[src/rtl/multicycle_control_unit_if.sv]
// multicycle_control_unit_if: instruction fields, ALU flag and datapath controls between control unit and datapath
interface multicycle_control_unit_if #(parameter int STATE_W = 6);
  logic [5:0] opcode;
  logic [5:0] funct;
  logic zero;
  logic memWriteOrRead;
  logic pcWrite;
  logic [1:0] pcSource;
  logic irWrite;
  logic writeA;
  logic writeB;
  logic aluSrcA;
  logic [1:0] aluSrcB;
  logic [2:0] aluControl;
  logic aluOutControl;
  logic mdrWrite;
  logic regDst;
  logic regWrite;
  logic [1:0] memToReg;
  logic halted;
  logic illegal;
  logic [STATE_W-1:0] estado;
  modport master(
    input opcode, funct, zero,
    output memWriteOrRead, pcWrite, pcSource, irWrite, writeA, writeB, aluSrcA, aluSrcB,
    aluControl, aluOutControl, mdrWrite, regDst, regWrite, memToReg, halted, illegal, estado
  );
  modport slave(
    output opcode, funct, zero,
    input memWriteOrRead, pcWrite, pcSource, irWrite, writeA, writeB, aluSrcA, aluSrcB,
    aluControl, aluOutControl, mdrWrite, regDst, regWrite, memToReg, halted, illegal, estado
  );
endinterface

[src/rtl/multicycle_control_unit.sv]
// multicycle_control_unit: multicycle MIPS control FSM with memory wait states, branches, loads/stores, lui, j and illegal trap
module multicycle_control_unit #(
  parameter int MEM_WAIT = 1,
  parameter int STATE_W = 6
) (
  input logic clk,
  input logic reset,
  multicycle_control_unit_if.master bus
);
  localparam logic [STATE_W-1:0] sReset = 0, sFetch = 1, sFetchWait = 2, sIRWrite = 3, sDecode = 4,
    sExecR = 5, sWriteRegAlu = 6, sBranch = 7, sMemAddr = 8, sMemRead = 9, sMemReadWait = 10,
    sWriteRegMem = 11, sMemWrite = 12, sLui = 13, sJump = 14, sBreak = 15, sIllegal = 16;
  localparam logic [3:0] lastWait = 4'(MEM_WAIT - 1);
  logic [STATE_W-1:0] state, nextState, decodeTarget;
  logic [3:0] waitCnt;
  logic waitDone, isRType, inWait;
  assign waitDone = waitCnt == lastWait;
  assign inWait = state == sFetchWait || state == sMemReadWait;
  assign isRType = bus.funct == 6'h20 || bus.funct == 6'h24 || bus.funct == 6'h22 || bus.funct == 6'h26;
  // Wait counter runs only while staying in a wait state, so every entry starts at zero
  always_ff @(posedge clk) begin
    if (!reset) begin
      state <= sReset;
      waitCnt <= '0;
    end else begin
      state <= nextState;
      waitCnt <= (inWait && nextState == state) ? waitCnt + 4'd1 : '0;
    end
  end
  always_comb begin
    decodeTarget = bus.opcode == 6'h00 ? (isRType ? sExecR :
                                          bus.funct == 6'h0d ? sBreak :
                                          bus.funct == 6'h00 ? sFetch : sIllegal) :
                   (bus.opcode == 6'h04 || bus.opcode == 6'h05) ? sBranch :
                   (bus.opcode == 6'h23 || bus.opcode == 6'h2b) ? sMemAddr :
                   bus.opcode == 6'h0f ? sLui :
                   bus.opcode == 6'h02 ? sJump : sIllegal;
  end
  always_comb begin
    nextState = sReset;
    case (state)
      sReset: nextState = sFetch;
      sFetch: nextState = sFetchWait;
      sFetchWait: nextState = waitDone ? sIRWrite : sFetchWait;
      sIRWrite: nextState = sDecode;
      sDecode: nextState = decodeTarget;
      sExecR: nextState = sWriteRegAlu;
      sMemAddr: nextState = bus.opcode == 6'h23 ? sMemRead : sMemWrite;
      sMemRead: nextState = sMemReadWait;
      sMemReadWait: nextState = waitDone ? sWriteRegMem : sMemReadWait;
      sWriteRegAlu, sBranch, sWriteRegMem, sMemWrite, sLui, sJump: nextState = sFetch;
      sBreak: nextState = sBreak;
      sIllegal: nextState = sIllegal;
      default: nextState = sReset;
    endcase
  end
  always_comb begin
    bus.memWriteOrRead = 1'b0;
    bus.pcWrite = 1'b0;
    bus.pcSource = 2'b00;
    bus.irWrite = 1'b0;
    bus.writeA = 1'b0;
    bus.writeB = 1'b0;
    bus.aluSrcA = 1'b0;
    bus.aluSrcB = 2'b00;
    bus.aluControl = 3'b000;
    bus.aluOutControl = 1'b0;
    bus.mdrWrite = 1'b0;
    bus.regDst = 1'b0;
    bus.regWrite = 1'b0;
    bus.memToReg = 2'b00;
    bus.halted = 1'b0;
    bus.illegal = 1'b0;
    bus.estado = state;
    case (state)
      sFetch: begin
        bus.aluSrcB = 2'b01;
        bus.aluControl = 3'b001;
      end
      sIRWrite: begin
        bus.irWrite = 1'b1;
        bus.pcWrite = 1'b1;
        bus.aluSrcB = 2'b01;
        bus.aluControl = 3'b001;
      end
      sDecode: begin
        bus.writeA = 1'b1;
        bus.writeB = 1'b1;
        bus.aluSrcB = 2'b11;
        bus.aluControl = 3'b001;
        bus.aluOutControl = 1'b1;
      end
      sExecR: begin
        bus.aluSrcA = 1'b1;
        bus.aluOutControl = 1'b1;
        bus.aluControl = bus.funct == 6'h24 ? 3'b011 :
                         bus.funct == 6'h22 ? 3'b010 :
                         bus.funct == 6'h26 ? 3'b110 : 3'b001;
      end
      sWriteRegAlu: begin
        bus.regDst = 1'b1;
        bus.regWrite = 1'b1;
      end
      sBranch: begin
        bus.aluSrcA = 1'b1;
        bus.aluControl = 3'b010;
        bus.pcSource = 2'b01;
        bus.pcWrite = bus.opcode == 6'h04 ? bus.zero : ~bus.zero;
      end
      sMemAddr: begin
        bus.aluSrcA = 1'b1;
        bus.aluSrcB = 2'b10;
        bus.aluControl = 3'b001;
        bus.aluOutControl = 1'b1;
      end
      sMemReadWait: bus.mdrWrite = waitDone;
      sWriteRegMem: begin
        bus.regWrite = 1'b1;
        bus.memToReg = 2'b01;
      end
      sMemWrite: bus.memWriteOrRead = 1'b1;
      sLui: begin
        bus.regWrite = 1'b1;
        bus.memToReg = 2'b10;
      end
      sJump: begin
        bus.pcWrite = 1'b1;
        bus.pcSource = 2'b10;
      end
      sBreak: bus.halted = 1'b1;
      sIllegal: bus.illegal = 1'b1;
      default: ;
    endcase
  end
endmodule

[src/flat_wrapper.sv]
// flat-port wrapper written by rule: the top's interface ports become plain ports
module multicycle_control_unit_flat 
#(
  parameter int MEM_WAIT = 1,
  parameter int STATE_W = 6
)
  (clk, reset, bus_opcode, bus_funct, bus_zero, bus_memWriteOrRead, bus_pcWrite, bus_pcSource, bus_irWrite, bus_writeA, bus_writeB, bus_aluSrcA, bus_aluSrcB, bus_aluControl, bus_aluOutControl, bus_mdrWrite, bus_regDst, bus_regWrite, bus_memToReg, bus_halted, bus_illegal, bus_estado);
  multicycle_control_unit_if #(.STATE_W(STATE_W)) bus_i ();
  input logic clk;
  input logic reset;
  input wire logic [$bits(bus_i.opcode)-1:0] bus_opcode;
  input wire logic [$bits(bus_i.funct)-1:0] bus_funct;
  input wire logic [$bits(bus_i.zero)-1:0] bus_zero;
  output wire logic [$bits(bus_i.memWriteOrRead)-1:0] bus_memWriteOrRead;
  output wire logic [$bits(bus_i.pcWrite)-1:0] bus_pcWrite;
  output wire logic [$bits(bus_i.pcSource)-1:0] bus_pcSource;
  output wire logic [$bits(bus_i.irWrite)-1:0] bus_irWrite;
  output wire logic [$bits(bus_i.writeA)-1:0] bus_writeA;
  output wire logic [$bits(bus_i.writeB)-1:0] bus_writeB;
  output wire logic [$bits(bus_i.aluSrcA)-1:0] bus_aluSrcA;
  output wire logic [$bits(bus_i.aluSrcB)-1:0] bus_aluSrcB;
  output wire logic [$bits(bus_i.aluControl)-1:0] bus_aluControl;
  output wire logic [$bits(bus_i.aluOutControl)-1:0] bus_aluOutControl;
  output wire logic [$bits(bus_i.mdrWrite)-1:0] bus_mdrWrite;
  output wire logic [$bits(bus_i.regDst)-1:0] bus_regDst;
  output wire logic [$bits(bus_i.regWrite)-1:0] bus_regWrite;
  output wire logic [$bits(bus_i.memToReg)-1:0] bus_memToReg;
  output wire logic [$bits(bus_i.halted)-1:0] bus_halted;
  output wire logic [$bits(bus_i.illegal)-1:0] bus_illegal;
  output wire logic [$bits(bus_i.estado)-1:0] bus_estado;
  assign bus_i.opcode = bus_opcode;
  assign bus_i.funct = bus_funct;
  assign bus_i.zero = bus_zero;
  assign bus_memWriteOrRead = bus_i.memWriteOrRead;
  assign bus_pcWrite = bus_i.pcWrite;
  assign bus_pcSource = bus_i.pcSource;
  assign bus_irWrite = bus_i.irWrite;
  assign bus_writeA = bus_i.writeA;
  assign bus_writeB = bus_i.writeB;
  assign bus_aluSrcA = bus_i.aluSrcA;
  assign bus_aluSrcB = bus_i.aluSrcB;
  assign bus_aluControl = bus_i.aluControl;
  assign bus_aluOutControl = bus_i.aluOutControl;
  assign bus_mdrWrite = bus_i.mdrWrite;
  assign bus_regDst = bus_i.regDst;
  assign bus_regWrite = bus_i.regWrite;
  assign bus_memToReg = bus_i.memToReg;
  assign bus_halted = bus_i.halted;
  assign bus_illegal = bus_i.illegal;
  assign bus_estado = bus_i.estado;
  multicycle_control_unit #(.MEM_WAIT(MEM_WAIT), .STATE_W(STATE_W)) u_core (.clk(clk), .reset(reset), .bus(bus_i));
endmodule
[config.mk]
export PLATFORM = ihp-sg13g2
export DESIGN_NAME = multicycle_control_unit_flat
export DESIGN_NICKNAME = d
export VERILOG_FILES = /design/src/rtl/multicycle_control_unit_if.sv /design/src/rtl/multicycle_control_unit.sv /design/src/flat_wrapper.sv
export SDC_FILE = /design/constraint.sdc
export NUM_CORES = 1
export LEC_CHECK = 0
export BUFFER_PORTS_ARGS = -buffer_cell sg13g2_buf_2
export CELL_PAD_IN_SITES_DETAIL_PLACEMENT = 1
export CELL_PAD_IN_SITES_GLOBAL_PLACEMENT = 1
export CORE_AREA = 20 20 94 97
export DETAILED_ROUTE_END_ITERATION = 7
export DIE_AREA = 0 0 114 117
export PLACE_DENSITY_LB_ADDON = 0.1
export SYNTH_ARGS = -nofsm -noshare
export SYNTH_HDL_FRONTEND = slang
export SYNTH_SLANG_ARGS = --single-unit
export TNS_END_PERCENT = 1
[constraint.sdc]
create_clock -name clk -period 1.95 [get_ports clk]
set_input_delay 0.0975 -clock clk [delete_from_list [all_inputs] [get_ports clk]]
set_output_delay 0.0975 -clock clk [all_outputs]
set_load 0.05 [all_outputs]
==> results.rst, run 1 <==
.. list-table::
   :header-rows: 1

   * - Metric
     - Value
   * - Hold path depth
     - 2
   * - Crit Reg-Reg Startpoint
     - u_core.bus.estado[1]$_SDFF_PN0_
   * - Internal Dissipation
     - 496 uW
   * - Sw Pwr
     - 396 uW
   * - First-pass GRT wire length
     - around 8300 um
   * - Die extent in y
     - roughly 120 um
   * - Actual transition at the worst max-transition pin
     - approximately 0.41 ns
   * - Wire length on Metal3
     - about 2200 um
   * - Combined global-route utilization of all metal layers
     - 5.49%
   * - TritonCTS clock tree
     - built
   * - Number of buffers added by the clock tree synthesis step
     - 3
   * - Worst slack on hold paths
     - 0.153 ns
   * - Ranking of synthesized cells by instance count
     - 20 x sg13g2_nor2_1, 12 x sg13g2_a21oi_1, 12 x sg13g2_nor4_1, 12 x sg13g2_o21ai_1, 11 x sg13g2_inv_1
   * - Path depth of the worst reg2reg path
     - 7
   * - DRC violation count after routing
     - 0
   * - Nets
     - 226
   * - Worst EP required
     - 1.85 ns
   * - Number of ports placed on the die boundary
     - between 40 and 50
   * - Endpoint arrival time on the critical path
     - 1.37 ns
   * - Wire length on Metal2
     - between 2000 and 3000 um
   * - Crit start category
     - flip-flop
   * - Pins Over Slew Limit
     - 0
   * - Via count of the first global-routing pass
     - around 1,300
   * - Count of input and output buffers
     - 40
   * - Register-to-Register Setup Slack
     - 0.67 ns
   * - Area enclosed by the die boundary
     - 13,300 um^2
   * - Library cell with the largest summed area after synthesis
     - sg13g2_dfrbpq_1
   * - Drt via density
     - 5.74
   * - Sequential group share of total power
     - 35.2%
   * - Beginning of the worst hold path
     - reset
   * - Area fraction of the dominant cell type after synthesis
     - 24.1%
   * - Final Hold Viols
     - 0
   * - Max-fanout violation count
     - 0
   * - FF+latch count, synth
     - 9
   * - Hold-fix buffers at CTS
     - 0
   * - Clock transition at the registers of the reported paths
     - 0.04 ns
   * - Critical path fanouts, max
     - 8
   * - Post-synth design cell area
     - approximately 1800 um^2
   * - Sw frac
     - 44.4%
   * - Static leakage
     - between 0.15 and 0.2 uW
   * - Peak ir drop on the vdd network
     - 2.56 mV
   * - Clock insertion delay at the later pin of the skew report
     - 0.16 ns
   * - Final worst-path setup slack
     - 0.480 ns
   * - Number of antenna violations at the first check in global routing
     - 0
   * - DRC marker count from the first detailed-route iteration
     - 68
   * - Cell count after synthesis
     - 156
   * - Average wire per standard cell
     - 24.9 um
   * - Metal4 routed WL
     - ~42 um
   * - H-tree depth
     - 1
   * - HPWL reported at the end of detailed placement
     - approximately 4500 um
   * - Cell at the root of the clock tree
     - sg13g2_buf_4
   * - Period utilisation layout
     - between 70% and 80%
   * - Power Dens Cells
     - 390 nW/um^2
   * - Setup TNS
     - 0 ns
   * - Worst slack after detailed placement
     - 0.679 ns
   * - Final critical path time including I/O delays and setup
     - 1.47 ns
   * - Pin count of the biggest net entering global routing
     - 9
   * - Clock tree sinks
     - 9
   * - Worst min-delay path endpoint
     - u_core.bus.estado[1]$_SDFF_PN0_
   * - Top flip-flop cell by instance count after synthesis
     - sg13g2_dfrbpq_1
   * - Number of cells upsized or downsized after cts
     - 0
   * - Highest clock rate
     - slightly below 700 MHz
   * - Well tap count
     - 0
   * - Setup violators final
     - 0
   * - Kind of critical path
     - flip-flop to output port
   * - Launch point of the worst path
     - u_core.bus.estado[1]$_SDFF_PN0_
   * - Floorplan core area
     - around 5300 um^2
   * - Yosys warning count
     - 1
   * - P&R area growth vs syn
     - 25.0%
   * - Routability-driven placement congestion ratio
     - roughly 0.50
   * - HP Class
     - input port to flip-flop
   * - Antenna Cells
     - 0
   * - Initial Utilization
     - 34.7%
   * - Antenna-violating nets left
     - 0
   * - Endpoint of the lowest-slack register-to-register path
     - u_core.bus.estado[0]$_SDFF_PN0_
   * - Number of detailed-route iterations in the first pass
     - 4
   * - DR vias
     - 1,205
   * - Category of the worst setup path capture point
     - output port
   * - RSZ-0062 raised after global routing
     - no
   * - Normalized max-slew margin
     - a little over four fifths
   * - Fraction of final layout cells sized beyond drive strength 1
     - 22.4%
   * - Number of core rows
     - 19
   * - Part of the Yosys area used for sequential elements
     - 24.1%
   * - Maximum count of clock buffers along a single path
     - 2
   * - Status
     - complete, no violations
   * - Synthesized area per cell
     - 11.7 um^2
   * - Top post-synthesis cells by area
     - sg13g2_dfrbpq_1 24%, sg13g2_nor2_1 7.9%, sg13g2_nor4_1 7.1%, sg13g2_a21oi_1 5.9%, sg13g2_o21ai_1 5.9%
   * - Total congestion overflow
     - 0
   * - Library cell with the highest instance count after synthesis
     - sg13g2_nor2_1
   * - Unique cell type count in the Yosys netlist
     - 33
   * - Max Clock Skew
     - approximately 0.00065 ns
   * - Number of buffers added for setup after CTS
     - 0
   * - Clock Power Share
     - between 10 and 15%
   * - Count of maximum capacitance violations
     - 0
   * - Total wire length after detailed routing
     - 5230 um
   * - Share of total power in combinational logic
     - 53.6%
   * - Chip width
     - 114 um
-- final cells by class --
type,count,area (um^2)
Clock inverter,1,5.44
Sequential cell,9,441
Tie cell,10,72.6
Timing Repair Buffer,52,450
Clock buffer,3,43.5
Inverter,11,59.9
Multi-Input combinational cell,124,1220
Fill cell,433,2990
-- cells in the final DEF, fill, tap and decap left out, types with 2 or more instances in the layout --
master / netlist / routed
sg13g2_xnor2_1: 3 / 3
sg13g2_nor2b_1: 5 / 5
sg13g2_a21oi_1: 12 / 12
sg13g2_tiehi: 1 / 9
sg13g2_nand2_1: 5 / 5
sg13g2_a21o_1: 5 / 5
sg13g2_nand3_1: 6 / 6
sg13g2_nor2_1: 20 / 20
sg13g2_o21ai_1: 12 / 12
sg13g2_dfrbpq_1: 9 / 9
sg13g2_inv_1: 11 / 12
sg13g2_nand2b_1: 8 / 8
sg13g2_buf_1: 6 / 12
sg13g2_xor2_1: 3 / 3
sg13g2_buf_4: 1 / 3
sg13g2_nor4_1: 12 / 12
sg13g2_and2_1: 6 / 6
sg13g2_nor3_1: 7 / 7
sg13g2_a22oi_1: 2 / 2
sg13g2_buf_2: 2 / 40
sg13g2_nand4_1: 5 / 5
sg13g2_or2_1: 4 / 4
-- critical path: stages (launching register included) --
cell             delay (ns)
sg13g2_dfrbpq_1        0.27
sg13g2_buf_1           0.19
sg13g2_buf_1           0.19
sg13g2_nand2b_1        0.12
sg13g2_or2_1           0.08
sg13g2_o21ai_1         0.06
sg13g2_a22oi_1         0.11
sg13g2_nor2_1          0.05
sg13g2_buf_2           0.14
-- power groups by stage --
stage          sequential (uW)  clock [uW]  combinational (uW)
2_1_floorplan              345           0                 312
3_3_place_gp               314           0                 465
3_5_place_dp               316           0                 478
4_1_cts                    313         102                 480
5_1_grt                    317         109                 524
6_report                   314        99.6                 478
-- per-layer routing --
layer   GRT usage, %  up-vias  share of wire (%)
Metal1             -      646                  -
Metal2          14.7      552                 57
Metal3          7.96        7                 42
Metal4             0        0               0.80
Metal5             0        -                  0
-- state kept, by name (all words and copies together), names as in the netlist --
register,count
u_core.bus.estado,5
u_core.waitCnt,4
-- stage by stage --
stage               power, uW  util [%]  instances  instance area, um^2
floorplan                 657         -        164                 1890
finish                    892      43.4        210                 2290
global placement          779      42.4        206                 2240
CTS                       896      43.4        210                 2290
detailed placement        794      42.4        206                 2240
global route              950      43.4        210                 2290
-- cell families (layout without fill, tap and decap cells) --
| group | after synthesis | count (layout) | synth area share (%) |
|---|---|---|---|
| AND/OR/NAND/NOR | 85 | 85 | 43.3 |
| AO/OA/AOI/OAI | 32 | 32 | 17.3 |
| buffers and inverters | 21 | 67 | 8.72 |
| flip-flops | 9 | 9 | 24.1 |
| XOR/XNOR | 6 | 6 | 4.76 |
| other | 2 | 10 | 0.793 |
| multiplexers | 1 | 1 | 0.991 |
-- how the worst max path moves through the flow --
stage	endpoint	cells after the start
finish	bus_regWrite	8
detailed placement	bus_aluControl[0]	7
CTS	bus_regWrite	8
floorplan	bus_aluControl[2]	5
global placement	u_core.waitCnt[0]$_SDFF_PN0_	5
global route	bus_regWrite	8
No activity file was read; power rests on OpenSTA's default activity.
==> run 2: changes to the inputs <==
==> constraint.sdc (replaced) <==
create_clock -name clk -period 1.5 [get_ports clk]
set_input_delay 0.075 -clock clk [delete_from_list [all_inputs] [get_ports clk]]
set_output_delay 0.075 -clock clk [all_outputs]
set_load 0.05 [all_outputs]
==> run 2 against run 1 <==
Against the previous run: combinational power up 32%; hold slack lost 0.019 ns; register-to-register slack worse by 0.35 ns; critical path depth unchanged; core utilization rose by 0.79 points; global-route usage shrank 0.13 points; final cell count up 1.9%; worst setup slack got worse by 0.33 ns; sequential cell count did not move; count of clock-buffer cells in the layout unchanged; critical path type unchanged; largest cell class unchanged; largest power group unchanged; highest routed layer unchanged.
==> results.rst, run 2 (synthesis results as in run 1) <==
.. list-table::
   :header-rows: 1

   * - Metric
     - Value
   * - Status
     - complete, no violations (unchanged)
   * - Max Clock Skew
     - 0.00271 ns (was 0.000653 ns)
   * - Setup TNS
     - 0 ns (unchanged)
   * - Worst EP required
     - 1.42 ns (was 1.85 ns)
   * - Sw frac
     - 43.8% (was 44.4%)
   * - Fill count
     - 436 (was 433)
   * - Total wire length after detailed routing
     - 5280 um (was 5230 um)
   * - Number of detailed-route iterations in the first pass
     - 4 (unchanged)
   * - Count of input and output buffers
     - 40 (unchanged)
   * - Combined global-route utilization of all metal layers
     - 5.36% (was 5.49%)
   * - Internal Dissipation
     - 651 uW (was 496 uW)
   * - P&R area growth vs syn
     - 27.3% (was 25.0%)
   * - Fraction of final layout cells sized beyond drive strength 1
     - 22.9% (was 22.4%)
   * - Hold-fix buffers at CTS
     - 0 (unchanged)
   * - Wire length on Metal2
     - 2840 um (was 2980 um)
   * - Drt via density
     - 5.79 (was 5.74)
   * - Area enclosed by the die boundary
     - 13,300 um^2 (unchanged)
   * - Total congestion overflow
     - 0 (unchanged)
   * - Via count of the first global-routing pass
     - 1,313 (was 1,285)
   * - Number of buffers added for setup after CTS
     - 0 (unchanged)
   * - Static leakage
     - 0.166 uW (was 0.170 uW)
   * - RSZ-0062 raised after global routing
     - no (unchanged)
   * - Peak ir drop on the vdd network
     - 3.31 mV (was 2.56 mV)
   * - HPWL reported at the end of detailed placement
     - 4560 um (was 4450 um)
   * - Max FFs per register
     - 5 (unchanged)
   * - Normalized max-slew margin
     - 87.8% (was 83.6%)
   * - Clock Power Share
     - 11.1% (was 11.2%)
   * - Crit Reg-Reg Startpoint
     - u_core.bus.estado[1]$_SDFF_PN0_ (unchanged)
   * - Most used cells in the layout excluding fill and tap cells
     - 41 x sg13g2_buf_2, 20 x sg13g2_nor2_1, 15 x sg13g2_buf_1 (was 40 x sg13g2_buf_2, 20 x sg13g2_nor2_1)
   * - Launch point of the worst path
     - u_core.bus.estado[1]$_SDFF_PN0_ (unchanged)
   * - Sequential cell area
     - 441 um^2 (unchanged)
   * - Endpoint of the lowest-slack register-to-register path
     - u_core.bus.estado[0]$_SDFF_PN0_ (unchanged)
   * - Final non-filler cell total
     - 214 (was 210)
   * - Pins Over Slew Limit
     - 0 (unchanged)
   * - Sequential group share of total power
     - 34.3% (was 35.2%)
   * - Routability-driven placement congestion ratio
     - 0.529 (was 0.502)
   * - Most common library cell in the layout ignoring fill and taps
     - sg13g2_buf_2 (unchanged)
   * - Clock tree sinks
     - 9 (unchanged)
   * - Initial Utilization
     - 34.7% (unchanged)
   * - Metal4 routed WL
     - 68 um (was 42 um)
   * - Number of antenna violations at the first check in global routing
     - 0 (unchanged)
   * - Number of ports placed on the die boundary
     - 42 (unchanged)
   * - Average wire per standard cell
     - 24.7 um (was 24.9 um)
   * - Antenna-violating nets left
     - 0 (unchanged)
   * - Sw Pwr
     - 508 uW (was 396 uW)
   * - Crit start category
     - flip-flop (unchanged)
   * - Max-fanout violation count
     - 0 (unchanged)
   * - Cell at the root of the clock tree
     - sg13g2_buf_4 (unchanged)
   * - Final critical path time including I/O delays and setup
     - 1.35 ns
   * - Actual transition at the worst max-transition pin
     - 0.305 ns (was 0.412 ns)
   * - Wire length on Metal3
     - 2370 um (was 2210 um)
   * - First-pass GRT wire length
     - 8220 um (was 8340 um)
   * - Period utilisation layout
     - 89.8%
   * - Design Area, Final
     - 2330 um^2 (was 2290 um^2)
   * - Final Hold Viols
     - 0 (unchanged)
   * - # placed instances
     - 210 (was 206)
   * - Path depth of the worst reg2reg path
     - 7 (unchanged)
   * - Power Dens Cells
     - 498 nW/um^2 (was 390 nW/um^2)
   * - Pin count of the biggest net entering global routing
     - 9 (unchanged)
   * - Category of the worst setup path capture point
     - output port (unchanged)
   * - Setup violators final
     - 0 (unchanged)
   * - Clock transition at the registers of the reported paths
     - 0.04 ns (about the same)
   * - Final core utilization
     - 44.2% (was 43.4%)
   * - Chip width
     - 114 um (unchanged)
   * - Endpoint arrival time on the critical path
     - 1.27 ns (was 1.37 ns)
   * - DR vias
     - 1,238 (was 1,205)
   * - Maximum count of clock buffers along a single path
     - 2 (unchanged)
   * - Highest clock rate
     - 742 MHz
   * - Post-DP Area
     - 2280 um^2 (was 2240 um^2)
   * - Number of cells upsized or downsized after cts
     - 0 (unchanged)
   * - DRC violation count after routing
     - 0 (unchanged)
   * - Critical path fanouts, max
     - 8 (unchanged)
   * - Register-to-Register Setup Slack
     - 0.32 ns (was 0.67 ns)
   * - Count of maximum capacitance violations
     - 0 (unchanged)
   * - Kind of critical path
     - flip-flop to output port (unchanged)
   * - HP Class
     - input port to flip-flop (unchanged)
   * - DRC marker count from the first detailed-route iteration
     - 57 (was 68)
   * - Clock insertion delay at the later pin of the skew report
     - 0.16 ns (about the same)
   * - Number of buffers added by the clock tree synthesis step
     - 3 (unchanged)
   * - Share of total power in combinational logic
     - 54.6% (was 53.6%)
   * - TritonCTS clock tree
     - built (unchanged)
   * - Well tap count
     - 0 (unchanged)
   * - H-tree depth
     - 1 (unchanged)
   * - Multi-input gate area in the final layout
     - 1230 um^2 (was 1220 um^2)
   * - Capturing instance or port of the critical path
     - bus_regWrite (unchanged)
   * - Antenna Cells
     - 0 (unchanged)
   * - Number of core rows
     - 19 (unchanged)
   * - Floorplan core area
     - 5270 um^2 (unchanged)
   * - Nets
     - 230 (was 226)
   * - Die extent in y
     - 117 um (unchanged)
## run 2: changes by cell type in the layout (fill, tap and decap cells not counted)
cell and delta:
sg13g2_buf_1 +3, sg13g2_buf_2 +1, sg13g2_nor4_1 -1, sg13g2_nor4_2 +1
## run 2: worst min path at each step
stage,to,startpoint,depth (start not counted),slack (ns)
finish,u_core.bus.estado[1]$_SDFF_PN0_,reset,2,0.13
global route,u_core.bus.estado[1]$_SDFF_PN0_,reset,2,0.14
CTS,u_core.bus.estado[1]$_SDFF_PN0_,reset,2,0.13
detailed placement,u_core.bus.estado[1]$_SDFF_PN0_,reset,2,0.31
global placement,u_core.bus.estado[1]$_SDFF_PN0_,reset,2,0.30
floorplan,u_core.bus.estado[1]$_SDFF_PN0_,reset,1,0.17
## run 2: worst max-delay path, cell delays in order (launching register included)
cell             delay (ns)
sg13g2_dfrbpq_1        0.22
sg13g2_buf_1           0.13
sg13g2_buf_1           0.16
sg13g2_nand2b_1        0.12
sg13g2_or2_1           0.11
sg13g2_o21ai_1         0.04
sg13g2_a22oi_1         0.09
sg13g2_nor2_1          0.07
sg13g2_buf_2           0.16
## run 2: stage by stage
stage | hold WS [ns] | power (uW) | setup slack [ns]
6_report | 0.134 | 1160 | 0.153
3_3_place_gp | 0.302 | 1020 | 0.360
3_5_place_dp | 0.305 | 1040 | 0.327
4_1_cts | 0.131 | 1170 | 0.141
5_1_grt | 0.139 | 1240 | 0.00422
2_1_floorplan | 0.165 | 856 | -0.0448
## run 2: power by group through the flow
stage / clock network, uW / logic (uW) / registers [uW]
2_1_floorplan: 0 / 407 / 449
3_3_place_gp: 0 / 622 / 400
3_5_place_dp: 0 / 636 / 401
4_1_cts: 132 / 640 / 398
5_1_grt: 139 / 699 / 401
6_report: 129 / 633 / 397
## run 2: cell type report
type / instances / share of cell area (%)
inverters: 11 / 2.57
clock buffers: 3 / 1.87
tie cells: 10 / 3.12
repair buffers: 56 / 20.6
multi-input cells: 124 / 52.6
clock inverters: 1 / 0.234
flip-flops and latches: 9 / 18.9
## run 2: routing by layer
layer   share of wire (%)  track usage [%]  up-vias
Metal1                  -                -      657
Metal2                 54             13.5      566
Metal3                 45             8.41       15
Metal4                1.3                0        0
Metal5                  0                0        -
==> run 3: changes to the inputs <==
--- a/config.mk
+++ b/config.mk
@@ -11,7 +11,9 @@
 export CORE_AREA = 20 20 94 97
 export DETAILED_ROUTE_END_ITERATION = 7
 export DIE_AREA = 0 0 114 117
+export MAX_ROUTING_LAYER = Metal4
 export PLACE_DENSITY_LB_ADDON = 0.1
+export RECOVER_POWER = 100
 export SYNTH_ARGS = -nofsm -noshare
 export SYNTH_HDL_FRONTEND = slang
 export SYNTH_SLANG_ARGS = --single-unit
==> run 3 against run 2 <==
Against the previous run: final cell count stayed put; design area decreased by 2.6%; core utilization shrank 1.2 points; critical path type unchanged; highest routed layer unchanged.
==> results.rst, run 3 (synthesis results as in run 1) <==
.. list-table::
   :header-rows: 1

   * - Metric
     - Value
   * - Register-to-Register Setup Slack
     - 0.24 ns (was 0.32 ns)
   * - Number of detailed-route iterations in the first pass
     - 4 (unchanged)
   * - Total congestion overflow
     - 0 (unchanged)
   * - Number of core rows
     - 19 (unchanged)
   * - H-tree depth
     - 1 (unchanged)
   * - Longest individual stage delay on the worst path
     - 0.21 ns (was 0.22 ns)
   * - Crit-path leading delay family
     - buffers and inverters (unchanged)
   * - Chip width
     - 114 um (unchanged)
   * - Clock tree sinks
     - 9 (unchanged)
   * - Cells along the critical path
     - buf_1 -> buf_1 -> nand2b_1 -> or2_1 -> o21ai_1 -> a22oi_1 -> nor2_1 -> buf_2 (unchanged)
   * - Number of buffers added by the clock tree synthesis step
     - 3 (unchanged)
   * - DRC marker count from the first detailed-route iteration
     - 50 (was 57)
   * - Number of buffers added for setup after CTS
     - 0 (unchanged)
   * - Crit start category
     - flip-flop (unchanged)
   * - Max-fanout violation count
     - 0 (unchanged)
   * - Clock transition at the registers of the reported paths
     - 0.04 ns (about the same)
   * - Max Clock Skew
     - 0.00289 ns (was 0.00271 ns)
   * - Peak ir drop on the vdd network
     - 1.71 mV (was 3.31 mV)
   * - Number of cells upsized or downsized after cts
     - 0 (unchanged)
   * - Category of the worst setup path capture point
     - output port (unchanged)
   * - Highest signal layer in the routed design
     - Metal4 (unchanged)
   * - Hold-fix buffers at CTS
     - 0 (unchanged)
   * - Antenna-violating nets left
     - 0 (unchanged)
   * - Number of ports placed on the die boundary
     - 42 (unchanged)
   * - Most used cells in the layout excluding fill and tap cells
     - 38 x sg13g2_buf_1, 20 x sg13g2_nor2_1, 18 x sg13g2_buf_2 (was 41 x sg13g2_buf_2, 20 x sg13g2_nor2_1, 15 x sg13g2_buf_1)
   * - Total buffers and inverters traversed by the critical path
     - 3 (unchanged)
   * - Initial Utilization
     - 34.7% (unchanged)
   * - Pins Over Slew Limit
     - 0 (unchanged)
   * - Total wire length after detailed routing
     - 5270 um (was 5280 um)
   * - Wire length on Metal2
     - 2900 um (was 2840 um)
   * - Status
     - complete, no violations (unchanged)
   * - Floorplan core area
     - 5270 um^2 (unchanged)
   * - Cell at the root of the clock tree
     - sg13g2_buf_4 (unchanged)
   * - RSZ-0062 raised after global routing
     - no (unchanged)
   * - Combined global-route utilization of all metal layers
     - 7.40% (was 5.36%)
   * - Routability-driven placement congestion ratio
     - 0.656 (was 0.529)
   * - Worst EP required
     - 1.42 ns (about the same)
   * - DR vias
     - 1,221 (was 1,238)
   * - Endpoint arrival time on the critical path
     - 1.26 ns (was 1.27 ns)
   * - Max FFs per register
     - 5 (unchanged)
   * - Most common library cell in the layout ignoring fill and taps
     - sg13g2_buf_1 (was sg13g2_buf_2)
   * - Design Power
     - 1130 uW (was 1160 uW)
   * - Power Dens Cells
     - 500 nW/um^2 (was 498 nW/um^2)
   * - Most frequent CP cell
     - sg13g2_buf_1 (unchanged)
   * - Period utilisation layout
     - 88.9% (was 89.8%)
   * - Area enclosed by the die boundary
     - 13,300 um^2 (unchanged)
   * - Well tap count
     - 0 (unchanged)
   * - Final critical path time including I/O delays and setup
     - 1.33 ns (was 1.35 ns)
   * - Pin count of the biggest net entering global routing
     - 9 (unchanged)
   * - Via count of the first global-routing pass
     - 1,331 (was 1,313)
   * - Maximum count of clock buffers along a single path
     - 2 (unchanged)
   * - Static leakage
     - 0.168 uW (was 0.166 uW)
   * - HPWL reported at the end of detailed placement
     - 4560 um (unchanged)
   * - Kind of critical path
     - flip-flop to output port (unchanged)
   * - Nets
     - 230 (unchanged)
   * - Wire length on Metal3
     - 2350 um (was 2370 um)
   * - Highest clock rate
     - 750 MHz (was 742 MHz)
   * - Clock insertion delay at the later pin of the skew report
     - 0.16 ns (about the same)
   * - Worst slack after detailed placement
     - 0.327 ns (unchanged)
   * - DRC violation count after routing
     - 0 (unchanged)
   * - P&R area growth vs syn
     - 23.9% (was 27.3%)
   * - Final worst-path setup slack
     - 0.167 ns (was 0.153 ns)
   * - Die extent in y
     - 117 um (unchanged)
   * - Final Hold Viols
     - 0 (unchanged)
   * - Worst-path cell with the longest stage delay
     - sg13g2_dfrbpq_1 (unchanged)
   * - TritonCTS clock tree
     - built (unchanged)
   * - Count of maximum capacitance violations
     - 0 (unchanged)
   * - HP Class
     - input port to flip-flop (unchanged)
   * - Setup violators final
     - 0 (unchanged)
   * - Count of input and output buffers
     - 40 (unchanged)
   * - First-pass GRT wire length
     - 8210 um (was 8220 um)
   * - Critical path fanouts, max
     - 8 (unchanged)
   * - Actual transition at the worst max-transition pin
     - 0.288 ns (was 0.305 ns)
   * - Number of antenna violations at the first check in global routing
     - 0 (unchanged)
   * - Normalized max-slew margin
     - 88.5% (was 87.8%)
   * - Fill count
     - 447 (was 436)
   * - Average wire per standard cell
     - 24.6 um (was 24.7 um)
   * - Fraction of final layout cells sized beyond drive strength 1
     - 10.7% (was 22.9%)
   * - Metal4 routed WL
     - 15 um (was 68 um)
   * - Drt via density
     - 5.71 (was 5.79)
   * - Antenna Cells
     - 0 (unchanged)
-- run 3: cell count changes in the layout (fill, tap and decap cells not counted) --
cell / delta
sg13g2_buf_1: +23
sg13g2_buf_2: -23
sg13g2_nand2_1: +1
sg13g2_nand2_2: -1
sg13g2_nand2b_1: +1
sg13g2_nand2b_2: -1
sg13g2_nor4_1: +1
sg13g2_nor4_2: -1
-- run 3: final cells by class --
cell class	count	area, um^2	share of cell area (%)
clock inverters	1	5.44	0.240
tie cells	10	72.6	3.20
inverters	11	59.9	2.64
flip-flops and latches	9	441	19.4
multi-input cells	124	1210	53.2
repair buffers	56	439	19.4
clock buffers	3	43.5	1.92
-- run 3: power breakdown --
group	switching [uW]	internal (uW)
sequential	23.5	374
clock	53.4	75.2
combinational	425	182
-- run 3: metrics by stage --
step           utilization (%)  instances  setup TNS (ns)  hold slack, ns  area, um^2
5_1_grt                   43.0        214               0           0.134        2270
6_report                  43.0        214               0           0.127        2270
3_3_place_gp              43.2        210               0           0.302        2280
2_1_floorplan                -        164         -0.0448           0.165        1900
3_5_place_dp              43.2        210               0           0.305        2280
4_1_cts                   44.2        214               0           0.131        2330
-- run 3: metal layers --
layer	global-route usage, %	up-vias
Metal5	-	-
Metal4	0	0
Metal3	8.41	6
Metal2	13.5	559
Metal1	-	656
-- run 3: final timing paths --
kind | depth (start not counted) | startpoint | to
worst max-delay path | 8 | u_core.bus.estado[1]$_SDFF_PN0_ | bus_regWrite
worst min-delay path | 2 | reset | u_core.bus.estado[1]$_SDFF_PN0_
worst max register to register | 6 | u_core.bus.estado[2]$_SDFF_PN0_ | u_core.bus.estado[4]$_SDFF_PN0_
worst min register to register | 1 | u_core.waitCnt[0]$_SDFF_PN0_ | u_core.waitCnt[0]$_SDFF_PN0_
